<file path="config.mk">
export PLATFORM = ihp-sg13g2
export DESIGN_NAME = gate_bist_ctrl_flat
export DESIGN_NICKNAME = d
export VERILOG_FILES = /design/src/rtl/gate_bist_pkg.sv /design/src/rtl/gate_bist_if.sv /design/src/rtl/gate_bist_start_sync.sv /design/src/rtl/gate_bist_ctrl.sv /design/src/flat_wrapper.sv
export SDC_FILE = /design/constraint.sdc
export NUM_CORES = 1
export LEC_CHECK = 0
export BUFFER_PORTS_ARGS = -buffer_cell sg13g2_buf_1
export CORE_AREA = 18 18 81 84
export DETAILED_ROUTE_END_ITERATION = 10
export DIE_AREA = 0 0 99 102
export PLACE_DENSITY = 0.61
export SYNTH_ARGS = -nofsm -noshare
export SYNTH_HDL_FRONTEND = slang
export SYNTH_SLANG_ARGS = --single-unit
</file>
<file path="constraint.sdc">
create_clock -name clk -period 2.75 [get_ports clk]
set_input_delay 0.275 -clock clk [delete_from_list [all_inputs] [get_ports clk]]
set_output_delay 0.275 -clock clk [all_outputs]
set_load 0.01 [all_outputs]
</file>
<file path="src/rtl/gate_bist_pkg.sv">
// gate_bist_pkg: shared FSM state type, Gray pattern sequence and truth-table constants for the gate BIST sequencer
package gate_bist_pkg;

    typedef enum logic [1:0] {IDLE, DRIVE, SAMPLE, FINISH} state_t;

    // {sw0,sw1} per step; Gray order so only one CUT input toggles per step
    localparam logic [1:0] PAT_SEQ [4] = '{2'b00, 2'b01, 2'b11, 2'b10};

    // Expected L indexed by {sw0,sw1}; bit3 is pattern 11
    localparam logic [3:0] TRUTH_AND  = 4'b1000;
    localparam logic [3:0] TRUTH_OR   = 4'b1110;
    localparam logic [3:0] TRUTH_XOR  = 4'b0110;
    localparam logic [3:0] TRUTH_NAND = 4'b0111;

endpackage

</file>
<file path="src/rtl/gate_bist_if.sv">
// gate_bist_if: sequencer <-> board/CUT signal bundle
//   start            run request from board logic
//   sw0, sw1         CUT inputs driven by the sequencer
//   l                CUT output
//   busy, done, pass run status
//   err_cnt          mismatch count (0..4)
//   fail_idx         {sw0,sw1} of first mismatching pattern
// slave = sequencer side, master = board/CUT side
interface gate_bist_if;
    logic       start;
    logic       sw0;
    logic       sw1;
    logic       l;
    logic       busy;
    logic       done;
    logic       pass;
    logic [2:0] err_cnt;
    logic [1:0] fail_idx;

    modport master (output start, l, input sw0, sw1, busy, done, pass, err_cnt, fail_idx);
    modport slave  (input start, l, output sw0, sw1, busy, done, pass, err_cnt, fail_idx);
endinterface

</file>
<file path="src/rtl/gate_bist_start_sync.sv">
// gate_bist_start_sync: 2-flop synchroniser plus rising-edge detector for the START request
//   clk, rst  clock and asynchronous active-high reset
//   din       raw asynchronous START
//   rise      one-cycle pulse per synchronised 0->1 transition
module gate_bist_start_sync (
    input  logic clk,
    input  logic rst,
    input  logic din,
    output logic rise
);
    logic [2:0] s;

    always_ff @(posedge clk or posedge rst)
        if (rst) s <= '0;
        else     s <= {s[1:0], din};

    // s[1] is the synchronised level, s[2] its previous value
    assign rise = s[1] & ~s[2];
endmodule

</file>
<file path="src/rtl/gate_bist_ctrl.sv">
// gate_bist_ctrl: BIST sequencer that walks a 2-input gate CUT through all four patterns and checks L against TRUTH
//   clk  clock, rising edge
//   rst  asynchronous active-high reset
//   bus  gate_bist_if.slave: start in, l in, sw0/sw1/busy/done/pass/err_cnt/fail_idx out
// Parameters: DWELL (cycles held before sampling, >=1), TRUTH (expected L by {sw0,sw1})
// Option: define GATE_BIST_START_SYNC_EN to synchronise START and launch only on its rising edge
module gate_bist_ctrl
    import gate_bist_pkg::*;
#(
    parameter int         DWELL = 4,
    parameter logic [3:0] TRUTH = TRUTH_AND
) (
    input logic        clk,
    input logic        rst,
    gate_bist_if.slave bus
);
    localparam int CW = DWELL > 1 ? $clog2(DWELL) : 1;

    if (DWELL < 1) begin : g_dwell_chk
        $error("gate_bist_ctrl: DWELL must be >= 1");
    end

    logic go;
`ifdef GATE_BIST_START_SYNC_EN
    gate_bist_start_sync u_sync (.clk(clk), .rst(rst), .din(bus.start), .rise(go));
`else
    assign go = bus.start;
`endif

    state_t        state, state_n;
    logic [1:0]    step, step_n;
    logic [1:0]    sw, sw_n;
    logic [CW-1:0] cnt, cnt_n;
    logic [2:0]    err, err_n;
    logic [1:0]    fidx, fidx_n;
    logic          pass, pass_n;
    logic          miss;

    always_ff @(posedge clk or posedge rst)
        if (rst) begin
            state <= IDLE;
            step  <= '0;
            sw    <= '0;
            cnt   <= '0;
            err   <= '0;
            fidx  <= '0;
            pass  <= 1'b0;
        end else begin
            state <= state_n;
            step  <= step_n;
            sw    <= sw_n;
            cnt   <= cnt_n;
            err   <= err_n;
            fidx  <= fidx_n;
            pass  <= pass_n;
        end

    always_comb begin
        state_n = state;
        step_n  = step;
        sw_n    = sw;
        cnt_n   = cnt;
        err_n   = err;
        fidx_n  = fidx;
        pass_n  = pass;
        miss    = bus.l != TRUTH[sw];
        case (state)
            IDLE:
                if (go) begin
                    state_n = DRIVE;
                    step_n  = '0;
                    sw_n    = PAT_SEQ[0];
                    cnt_n   = '0;
                    err_n   = '0;
                    fidx_n  = '0;
                    pass_n  = 1'b0;
                end
            DRIVE: begin
                cnt_n   = cnt + 1'b1;
                state_n = cnt == CW'(DWELL - 1) ? SAMPLE : DRIVE;
            end
            SAMPLE: begin
                // err never exceeds 4 because only four samples are taken per run
                err_n  = miss ? err + 3'd1 : err;
                fidx_n = miss && err == 3'd0 ? sw : fidx;
                if (step == 2'd3) begin
                    state_n = FINISH;
                    sw_n    = '0;
                    pass_n  = err_n == 3'd0;
                end else begin
                    state_n = DRIVE;
                    step_n  = step + 2'd1;
                    sw_n    = PAT_SEQ[step + 2'd1];
                    cnt_n   = '0;
                end
            end
            FINISH:  state_n = IDLE;
            default: state_n = IDLE;
        endcase
    end

    assign bus.sw0      = sw[1];
    assign bus.sw1      = sw[0];
    assign bus.busy     = state == DRIVE || state == SAMPLE;
    assign bus.done     = state == FINISH;
    assign bus.pass     = pass;
    assign bus.err_cnt  = err;
    assign bus.fail_idx = fidx;
endmodule

</file>
<file path="src/flat_wrapper.sv">
// flat-port wrapper written by rule: the top's interface ports become plain ports
module gate_bist_ctrl_flat import gate_bist_pkg::*;
#(
    parameter int         DWELL = 4,
    parameter logic [3:0] TRUTH = TRUTH_AND
)
  (clk, rst, bus_start, bus_l, bus_sw0, bus_sw1, bus_busy, bus_done, bus_pass, bus_err_cnt, bus_fail_idx);
  gate_bist_if bus_i ();
  input logic clk;
  input logic rst;
  input wire logic [$bits(bus_i.start)-1:0] bus_start;
  input wire logic [$bits(bus_i.l)-1:0] bus_l;
  output wire logic [$bits(bus_i.sw0)-1:0] bus_sw0;
  output wire logic [$bits(bus_i.sw1)-1:0] bus_sw1;
  output wire logic [$bits(bus_i.busy)-1:0] bus_busy;
  output wire logic [$bits(bus_i.done)-1:0] bus_done;
  output wire logic [$bits(bus_i.pass)-1:0] bus_pass;
  output wire logic [$bits(bus_i.err_cnt)-1:0] bus_err_cnt;
  output wire logic [$bits(bus_i.fail_idx)-1:0] bus_fail_idx;
  assign bus_i.start = bus_start;
  assign bus_i.l = bus_l;
  assign bus_sw0 = bus_i.sw0;
  assign bus_sw1 = bus_i.sw1;
  assign bus_busy = bus_i.busy;
  assign bus_done = bus_i.done;
  assign bus_pass = bus_i.pass;
  assign bus_err_cnt = bus_i.err_cnt;
  assign bus_fail_idx = bus_i.fail_idx;
  gate_bist_ctrl #(.DWELL(DWELL), .TRUTH(TRUTH)) u_core (.clk(clk), .rst(rst), .bus(bus_i));
endmodule
</file>
### Word level (Yosys, flattened, before mapping)

Cells that the tools add are included.

| storage, ports and cells | value |
|---|---|
| word-level logic and storage cells | 59 |
| output and inout port bits | 10 |
| input bits | 4 |
| register bits | 14 |

| operators by class | value |
|---|---|
| reduce and logical (&&, ||, !) cells | 12 |
| add/sub/neg operators | 3 |
| eq/ne operators | 10 |
| order comparisons | 2 |
| bitwise operators | 1 |
| multiplexer cells | 24 |

Operators by type and width:

| kind | count |
|---|---|
| $mux 2 | 10 |
| $pmux 2 s2 | 3 |
| $reduce_and 3->1 | 4 |
| $eq 2x2->1 const B | 4 |
| $pmux 2 s4 | 1 |
| $logic_not 3->1 | 2 |
| $mux 3 | 2 |
| $pmux 2 s3 | 1 |
| $pmux 3 s2 | 1 |
| $add 2x1->2 const B | 2 |
| $bmux 2 s2 | 1 |
| $ne 2x1->1 const B | 2 |
| $ne 2x2->1 const B | 2 |
| $add 3x1->3 const B | 1 |
| $ge 3x3->1 const B | 1 |
| $lt 2x3->1 const B | 1 |
| $mux 1 | 3 |
| $not 2->3 | 1 |
| $reduce_bool 3->1 | 1 |
| $bmux 1 s2 | 1 |
| $eq 2x1->1 const B | 1 |
| $logic_not 2->1 | 1 |
| $pmux 1 s2 | 1 |
| $reduce_and 2->1 | 1 |
| other kinds (4) | 4 |

### Longest topological paths before layout

Gate-level depths: netlist of the first run.

| depth | value |
|---|---|
| word-level depth | 7 |
| gate-level depth with buffers | 5 |
| gate-level depth less buffers | 4 |

### Worst setup path before layout of the first run

Ideal clock, no wire load.

| timing path | value |
|---|---|
| path type | flip-flop to flip-flop |
| start | register u_core.sw[0] |
| end | register u_core.err[0], in the netlist u_core.bus.err_cnt[0] |
| required time | 2.631 ns |
| data arrival time | 0.818 ns |
| path buffers | 0 |
| stages on the path, launching flop included | 5 |
| clock period less this slack | 0.936 ns |
| setup time | 0.119 ns |
| path slack | 1.814 ns |
| cell sequence | dfrbpq_1 -> nand2_2 -> xnor2_1 -> mux2_1 -> a21o_1 |

| on the way | value |
|---|---|
| cells in the longest elaborated chain, start to end | 5 |

Ends and longest elaborated chain:

| what | line | text |
|---|---|---|
| from (decl) | gate_bist_ctrl.sv:32 | `logic [1:0] sw, sw_n;` |
| from (signal assigned) | gate_bist_ctrl.sv:51 | `sw <= sw_n;` |
| $bmux 1 s2 | gate_bist_ctrl.sv:66 | `miss = bus.l != TRUTH[sw];` |
| $mux 1 (not written as such) | gate_bist_ctrl.sv:66 |  |
| $ne 1x1->1 | gate_bist_ctrl.sv:66 |  |
| $mux 3 | gate_bist_ctrl.sv:84 | `err_n = miss ? err + 3'd1 : err;` |
| $pmux 3 s2 | gate_bist_ctrl.sv:67 | `case (state)` |
| to (signal assigned) | gate_bist_ctrl.sv:53 | `err <= err_n;` |
| to (decl) | gate_bist_ctrl.sv:34 | `logic [2:0] err, err_n;` |

Every way passes these cells. The select of a mux whose other input is x is not followed.
A chain may end at the register's enable or synchronous reset.

### Worst setup path after layout of the first run

| timing path | value |
|---|---|
| start | register u_core.state[1] |
| end | output bus_busy |

| on the way | value |
|---|---|
| cells in the longest elaborated chain, start to end | 2 |
| elaborated cells between the ends (all ways) | 3 |
| classes of those cells | eq/ne (2); reduce/logical (1) |

Ends and longest elaborated chain:

| what | line | text |
|---|---|---|
| from (decl) | gate_bist_ctrl.sv:30 | `state_t state, state_n;` |
| from (signal assigned) | gate_bist_ctrl.sv:49 | `state <= state_n;` |
| $eq 2x1->1 / $eq 2x2->1 (equally long branches) | gate_bist_ctrl.sv:104 | `assign bus.busy = state == DRIVE \|\| state == SAMPLE;` |
| $logic_or 1x1->1 (*) | gate_bist_ctrl.sv:104 |  |
| to (decl) | flat_wrapper.sv:15 | `output wire logic [$bits(bus_i.busy)-1:0] bus_busy;` |

Mark *: on every way between the ends. The rest lies on a longest branch, timed or not.

==> flow_summary.toml, run 1 <==
[status]
status = "finished clean"

[worst_setup_path]
r2r_slack_ns = 1.72
r2r-end = "u_core.bus.err_cnt[0]$_DFFE_PP0P_"
end_kind = "output port"
ff2ff_path_depth = 4
crit_path_start_kind = "flip-flop"
slowest_stage = "dfrbpq_1"
worstPathRequired_ns = 2.48
worstPathArrival_ns = 0.86
cp_max_fo = 8
crit_chain = "nand2b_1, nand2_1, buf_1"
max_stage_delay_ns = 0.29
crit_type = "flip-flop to output port"
crit_buf_inv = 1
r2r_start = "u_core.sw[1]$_DFFE_PP0P_"
cp_top_family = "simple AND/OR/NAND/NOR gates"

[global_routing]
grt_pass1_vias = 638
grtUsageTotal = 0.0363
grt_max_degree = 9
antenna_found_initial = 0
grt_pass1_wl_um = 3960
gr-total-overflow = 0

[clock_network]
cts_setup_buffers = 0
cts_resized = 0
cts_root_buf = "buf_2"
postCtsHoldBufs = 0
cts_tree = "built"
htree_num_levels = 1
cts.clk_slew.worst_paths_ns = 0.08
cts.sinks = 14
cts_max_path_buffers = 2
clk_latency_ns = 0.18
cts_buffers = 3

[layout]
area_delta_synth_final_pct = 9.23
fin_area_um2 = 1500
layoutNonFillerInstCount = 105
post_route_cells_drive_above_1_share = 0.0381
final_core_util = 0.375
fill_cells = 284
layout.nets = 111
antenna_cells = 0
final_cell_mix = "buf_1 (17), nand2_1 (14), dfrbpq_1 (14), o21ai_1 (8), a21o_1 (7)"
final_common_cell = "buf_1"

[route]
drc = 0
wl_um = 2390
metal2_length_um = 1350
wl_per_cell_um = 22.8
ant_nets = 0
first_iter_violations = 32
dr_wl_metal3_um = 1030
via_count = 613
dr_wl_metal4_um = 6
dr.max_layer_used = "Metal4"
viasPerCell = 5.84
dr.pass1.iters = 4

[logic_synthesis]
synth_area_um2 = 1380
yosys.area.top_type = "dfrbpq_1"
synth_warnings = 1
syn_inst = 88
ys_ff_latch = 14
syn-num-nets = 92
synth_top_area_frac = 0.499
synth_area_leaders = "dfrbpq_1 (50%), nand2_1 (7.4%), a21o_1 (6.5%), o21ai_1 (5.3%), and2_1 (4.0%)"
yosysUniqueCellTypes = 22
avgSynthCellArea_um2 = 15.6
yosysSeqAreaShare = 0.499

[hold_path]
worstHoldPathCells = 2
min_from = "u_core.bus.fail_idx[0]$_DFFE_PP0P_"
hp-class = "flip-flop to flip-flop"
worst_hold_path.endpoint = "u_core.bus.fail_idx[0]$_DFFE_PP0P_"

[place]
preCtsSetupSlack_ns = 1.69
gp_congestion = 0.454
dp.cells = 102
place_area_um2 = 1480
portBuffers = 13
hpwl_um = 1810

[floorplan]
start_util = 0.343
dieArea_um2 = 10100
die_width_um = 99
ios = 14
core-area_um2 = 4010
die_y_um = 102
tapCellCount = 0
row_count = 17

[power]
p_int_uw = 436
p_leak_uw = 0.156
seqPwrFrac = 0.629
ir_drop_mv = 2.08
netSwitchingPower_uw = 172
combinationalPowerShare = 0.266
p_clk_frac = 0.105
p_per_area_nw_per_um2 = 405
netSwitchingFraction = 0.283

[sta]
finalSetupTns_ns = 0
drv_fanout = 0
slew_headroom = 0.877
finalCritPeriodShare = 0.414
slew_viol_final = 0
setup_viol_count_final = 0
fin_crit_ns = 1.14
hold_violations = 0
fin_skew_ns = 0.00587
tightest_slew_ns = 0.309
max_freq_ghz = 0.877
fin_ws_ns = 1.61
rsz0062_at_grt = "no"

[job]
cap_violations = 0
## final cells by class
class | count | area (um^2) | area share
flip-flops and latches | 14 | 686 | 0.457
repair buffers | 17 | 123 | 0.0821
inverters | 3 | 16.3 | 0.0109
clock buffers | 3 | 27.2 | 0.0181
multi-input cells | 68 | 650 | 0.432
## registers in the layout (all words and copies together), names as in the netlist
signal / cells
u_core.sw: 2
u_core.bus.err_cnt: 3
u_core.bus.pass: 1
u_core.bus.fail_idx: 2
u_core.state: 2
u_core.step: 2
u_core.cnt: 2
## metal layers
layer / track usage / up-vias
Metal2: 0.0884 / 260
Metal4: 0 / 0
Metal5: 0 / -
Metal3: 0.0595 / 5
Metal1: - / 348
## cells in the mapped netlist
master and count:
dfrbpq_1 14, or2_1 1, xnor2_1 2, a21oi_1 3
and2_1 6, buf_1 2, nand2b_1 3, a22oi_1 2
nor3_1 2, inv_1 3, buf_2 1, nand3_1 6
xor2_1 1, or4_1 1, o21ai_1 8, a21o_1 7
mux2_1 1, nor2b_1 2, nor2_1 5, nand2_2 1
nand2_1 14, nand4_1 3
## per-stage QoR
| stage | hold WS [ns] | total power [uW] |
|---|---|---|
| final | 0.329 | 608 |
| after global routing | 0.366 | 648 |
| after CTS | 0.337 | 613 |
| after detailed placement | 0.314 | 554 |
| after global placement | 0.306 | 549 |
| after floorplan | 0.291 | 499 |
## worst max-delay path by stage
stage | from | end | cells after the start
5_1_grt | u_core.state[1]$_DFFE_PP0P_ | bus_busy | 3
6_report | u_core.state[1]$_DFFE_PP0P_ | bus_busy | 3
4_1_cts | u_core.state[1]$_DFFE_PP0P_ | bus_done | 3
3_5_place_dp | bus_l | u_core.bus.err_cnt[0]$_DFFE_PP0P_ | 4
3_3_place_gp | bus_l | u_core.bus.err_cnt[0]$_DFFE_PP0P_ | 4
2_1_floorplan | u_core.sw[0]$_DFFE_PP0P_ | u_core.bus.err_cnt[0]$_DFFE_PP0P_ | 4
## cell families (layout without fill, tap and decap cells)
| kind of cell | Yosys count | after routing | synth area share |
|---|---|---|---|
| DFF | 14 | 14 | 0.499 |
| buffers and inverters | 6 | 23 | 0.0290 |
| and+or+nand+nor | 44 | 44 | 0.274 |
| xor gates and xnor gates | 3 | 3 | 0.0317 |
| AOI/OAI and AO/OA | 20 | 20 | 0.153 |
| muxes | 1 | 1 | 0.0132 |
## worst min-delay path: cells and delay by family, from the launching register on
kind | cells | cell delay (ns)
DFF | 1 | 0.21
and+or+nand+nor | 2 | 0.10
## power by group through the flow
stage / combinational [uW] / sequential (uW) / clock (uW)
after global routing: 186 / 390 / 71.7
after detailed placement: 164 / 391 / 0
after floorplan: 110 / 388 / 0
after global placement: 160 / 389 / 0
after CTS: 164 / 384 / 65.1
final: 162 / 383 / 63.6
(Power assumes the default switching activity.)
==> run 2, diff against run 1 <==
clock period = 1.15 ns   (was 2.75 ns; I/O delays follow)
==> run 2 against run 1 <==
Effect of this change: sequential cell count stayed put; critical path type is now flip-flop to flip-flop; wire length grew 1.4%; via count grew 1.6%; final area rose by 0.12%; largest cell class unchanged; hold slack got worse by 0.10 ns.
==> flow_summary.toml, run 2 (same netlist as run 1, synthesis figures left out) <==
[status]
status = "finished clean"

[clock_network]
cts_tree = "built"
postCtsHoldBufs = 0
htree_num_levels = 1
cts_buffers = 3
clk_latency_ns = 0.18
cts.clk_slew.worst_paths_ns = 0.08
cts_root_buf = "buf_2"
cts_resized = 0
cts_setup_buffers = 0
cts_max_path_buffers = 2
cts.sinks = 14

[layout]
largest_register_ffs = 3
final_common_cell = "buf_1"
antenna_cells = 0
area_delta_synth_final_pct = 9.37
final_cell_mix = "buf_1 (16), nand2_1 (14), dfrbpq_1 (14), o21ai_1 (8), a21o_1 (7)"
post_route_cells_drive_above_1_share = 0.0476
layout.nets = 111
layoutNonFillerInstCount = 105

[route]
via_count = 623
drc = 0
ant_nets = 0
wl_um = 2430
viasPerCell = 5.93
first_iter_violations = 31
wl_per_cell_um = 23.1
dr.pass1.iters = 4

[global_routing]
antenna_found_initial = 0
gr-total-overflow = 0
grt_max_degree = 9
grt_pass1_vias = 658
grtUsageTotal = 0.0378
grt_pass1_wl_um = 4130

[worst_setup_path]
crit_type = "flip-flop to flip-flop"
worstPathArrival_ns = 1.10
ff2ff_path_depth = 4
worstPathRequired_ns = 1.23
crit_path_start_kind = "flip-flop"
cp_max_fo = 8
end_kind = "flip-flop"
r2r_slack_ns = 0.13

[sta]
fin_skew_ns = 0.00381
slew_headroom = 0.863
fin_crit_ns = 1.02
hold_violations = 0
finalCritPeriodShare = 0.888
slew_viol_final = 0
tightest_slew_ns = 0.343
drv_fanout = 0
max_freq_ghz = 0.979
rsz0062_at_grt = "no"
finalSetupTns_ns = 0
setup_viol_count_final = 0

[power]
p_clk_frac = 0.103
p_int_uw = 1040
combinationalPowerShare = 0.269
ir_drop_mv = 4.83
p_leak_uw = 0.159
netSwitchingFraction = 0.285
seqPwrFrac = 0.627
netSwitchingPower_uw = 416
p_per_area_nw_per_um2 = 970

[job]
cap_violations = 0

[floorplan]
die_width_um = 99
ios = 14
tapCellCount = 0
start_util = 0.343
core-area_um2 = 4010
die_y_um = 102
row_count = 17
dieArea_um2 = 10100

[place]
gp_congestion = 0.459
portBuffers = 13
dp.cells = 102
hpwl_um = 1900

[hold_path]
worstHoldPathCells = 4
hp-class = "input pin to flip-flop"
-- run 2: final timing paths --
kind / startpoint / to
max: u_core.sw[1]$_DFFE_PP0P_ / u_core.bus.err_cnt[0]$_DFFE_PP0P_
min: bus_start / u_core.step[1]$_DFFE_PP0P_
max reg2reg: u_core.sw[1]$_DFFE_PP0P_ / u_core.bus.err_cnt[0]$_DFFE_PP0P_
min reg2reg: u_core.bus.fail_idx[0]$_DFFE_PP0P_ / u_core.bus.fail_idx[0]$_DFFE_PP0P_
max in group asynchronous: rst / u_core.state[0]$_DFFE_PP0P_
min in group asynchronous: rst / u_core.sw[1]$_DFFE_PP0P_
-- run 2: cell type report --
class	count	area (um^2)
inverter	3	16.3
timing repair buffer	17	125
fill	273	2510
multi-input combinational	68	650
sequential	14	686
clock buffer	3	27.2
-- run 2: power groups by stage --
stage          Clock, uW  Sequential (uW)  Combinational, uW
6_report             151              915                393
4_1_cts              157              915                397
5_1_grt              176              931                456
3_5_place_dp           0              931                395
3_3_place_gp           0              927                388
2_1_floorplan          0              928                264
-- run 2: worst max-delay path, stage by stage (launching register included) --
cell	delay, ns
dfrbpq_1	0.23
nand2_2	0.07
xnor2_1	0.27
mux2_1	0.23
a21o_1	0.11
-- run 2: through the flow --
| step | setup slack (ns) | total power (uW) | hold WS (ns) | cell area (um^2) | utilization |
|---|---|---|---|---|---|
| 6_report | 0.129 | 1460 | 0.224 | 1500 | 0.375 |
| 5_1_grt | 0.0488 | 1560 | 0.244 | 1500 | 0.375 |
| 4_1_cts | 0.127 | 1470 | 0.225 | 1500 | 0.375 |
| 3_5_place_dp | 0.141 | 1330 | 0.305 | 1480 | 0.368 |
| 3_3_place_gp | 0.196 | 1310 | 0.300 | 1480 | 0.368 |
| 2_1_floorplan | 0.214 | 1190 | 0.291 | 1380 | - |
-- run 2: layer usage --
metal | up-vias | part of all wire | track usage | routed length (um)
Metal1 | 346 | - | - | -
Metal2 | 273 | 0.55 | 0.0917 | 1320
Metal3 | 4 | 0.44 | 0.0621 | 1080
Metal4 | 0 | 0.011 | 0 | 26
Metal5 | - | 0 | 0 | 0
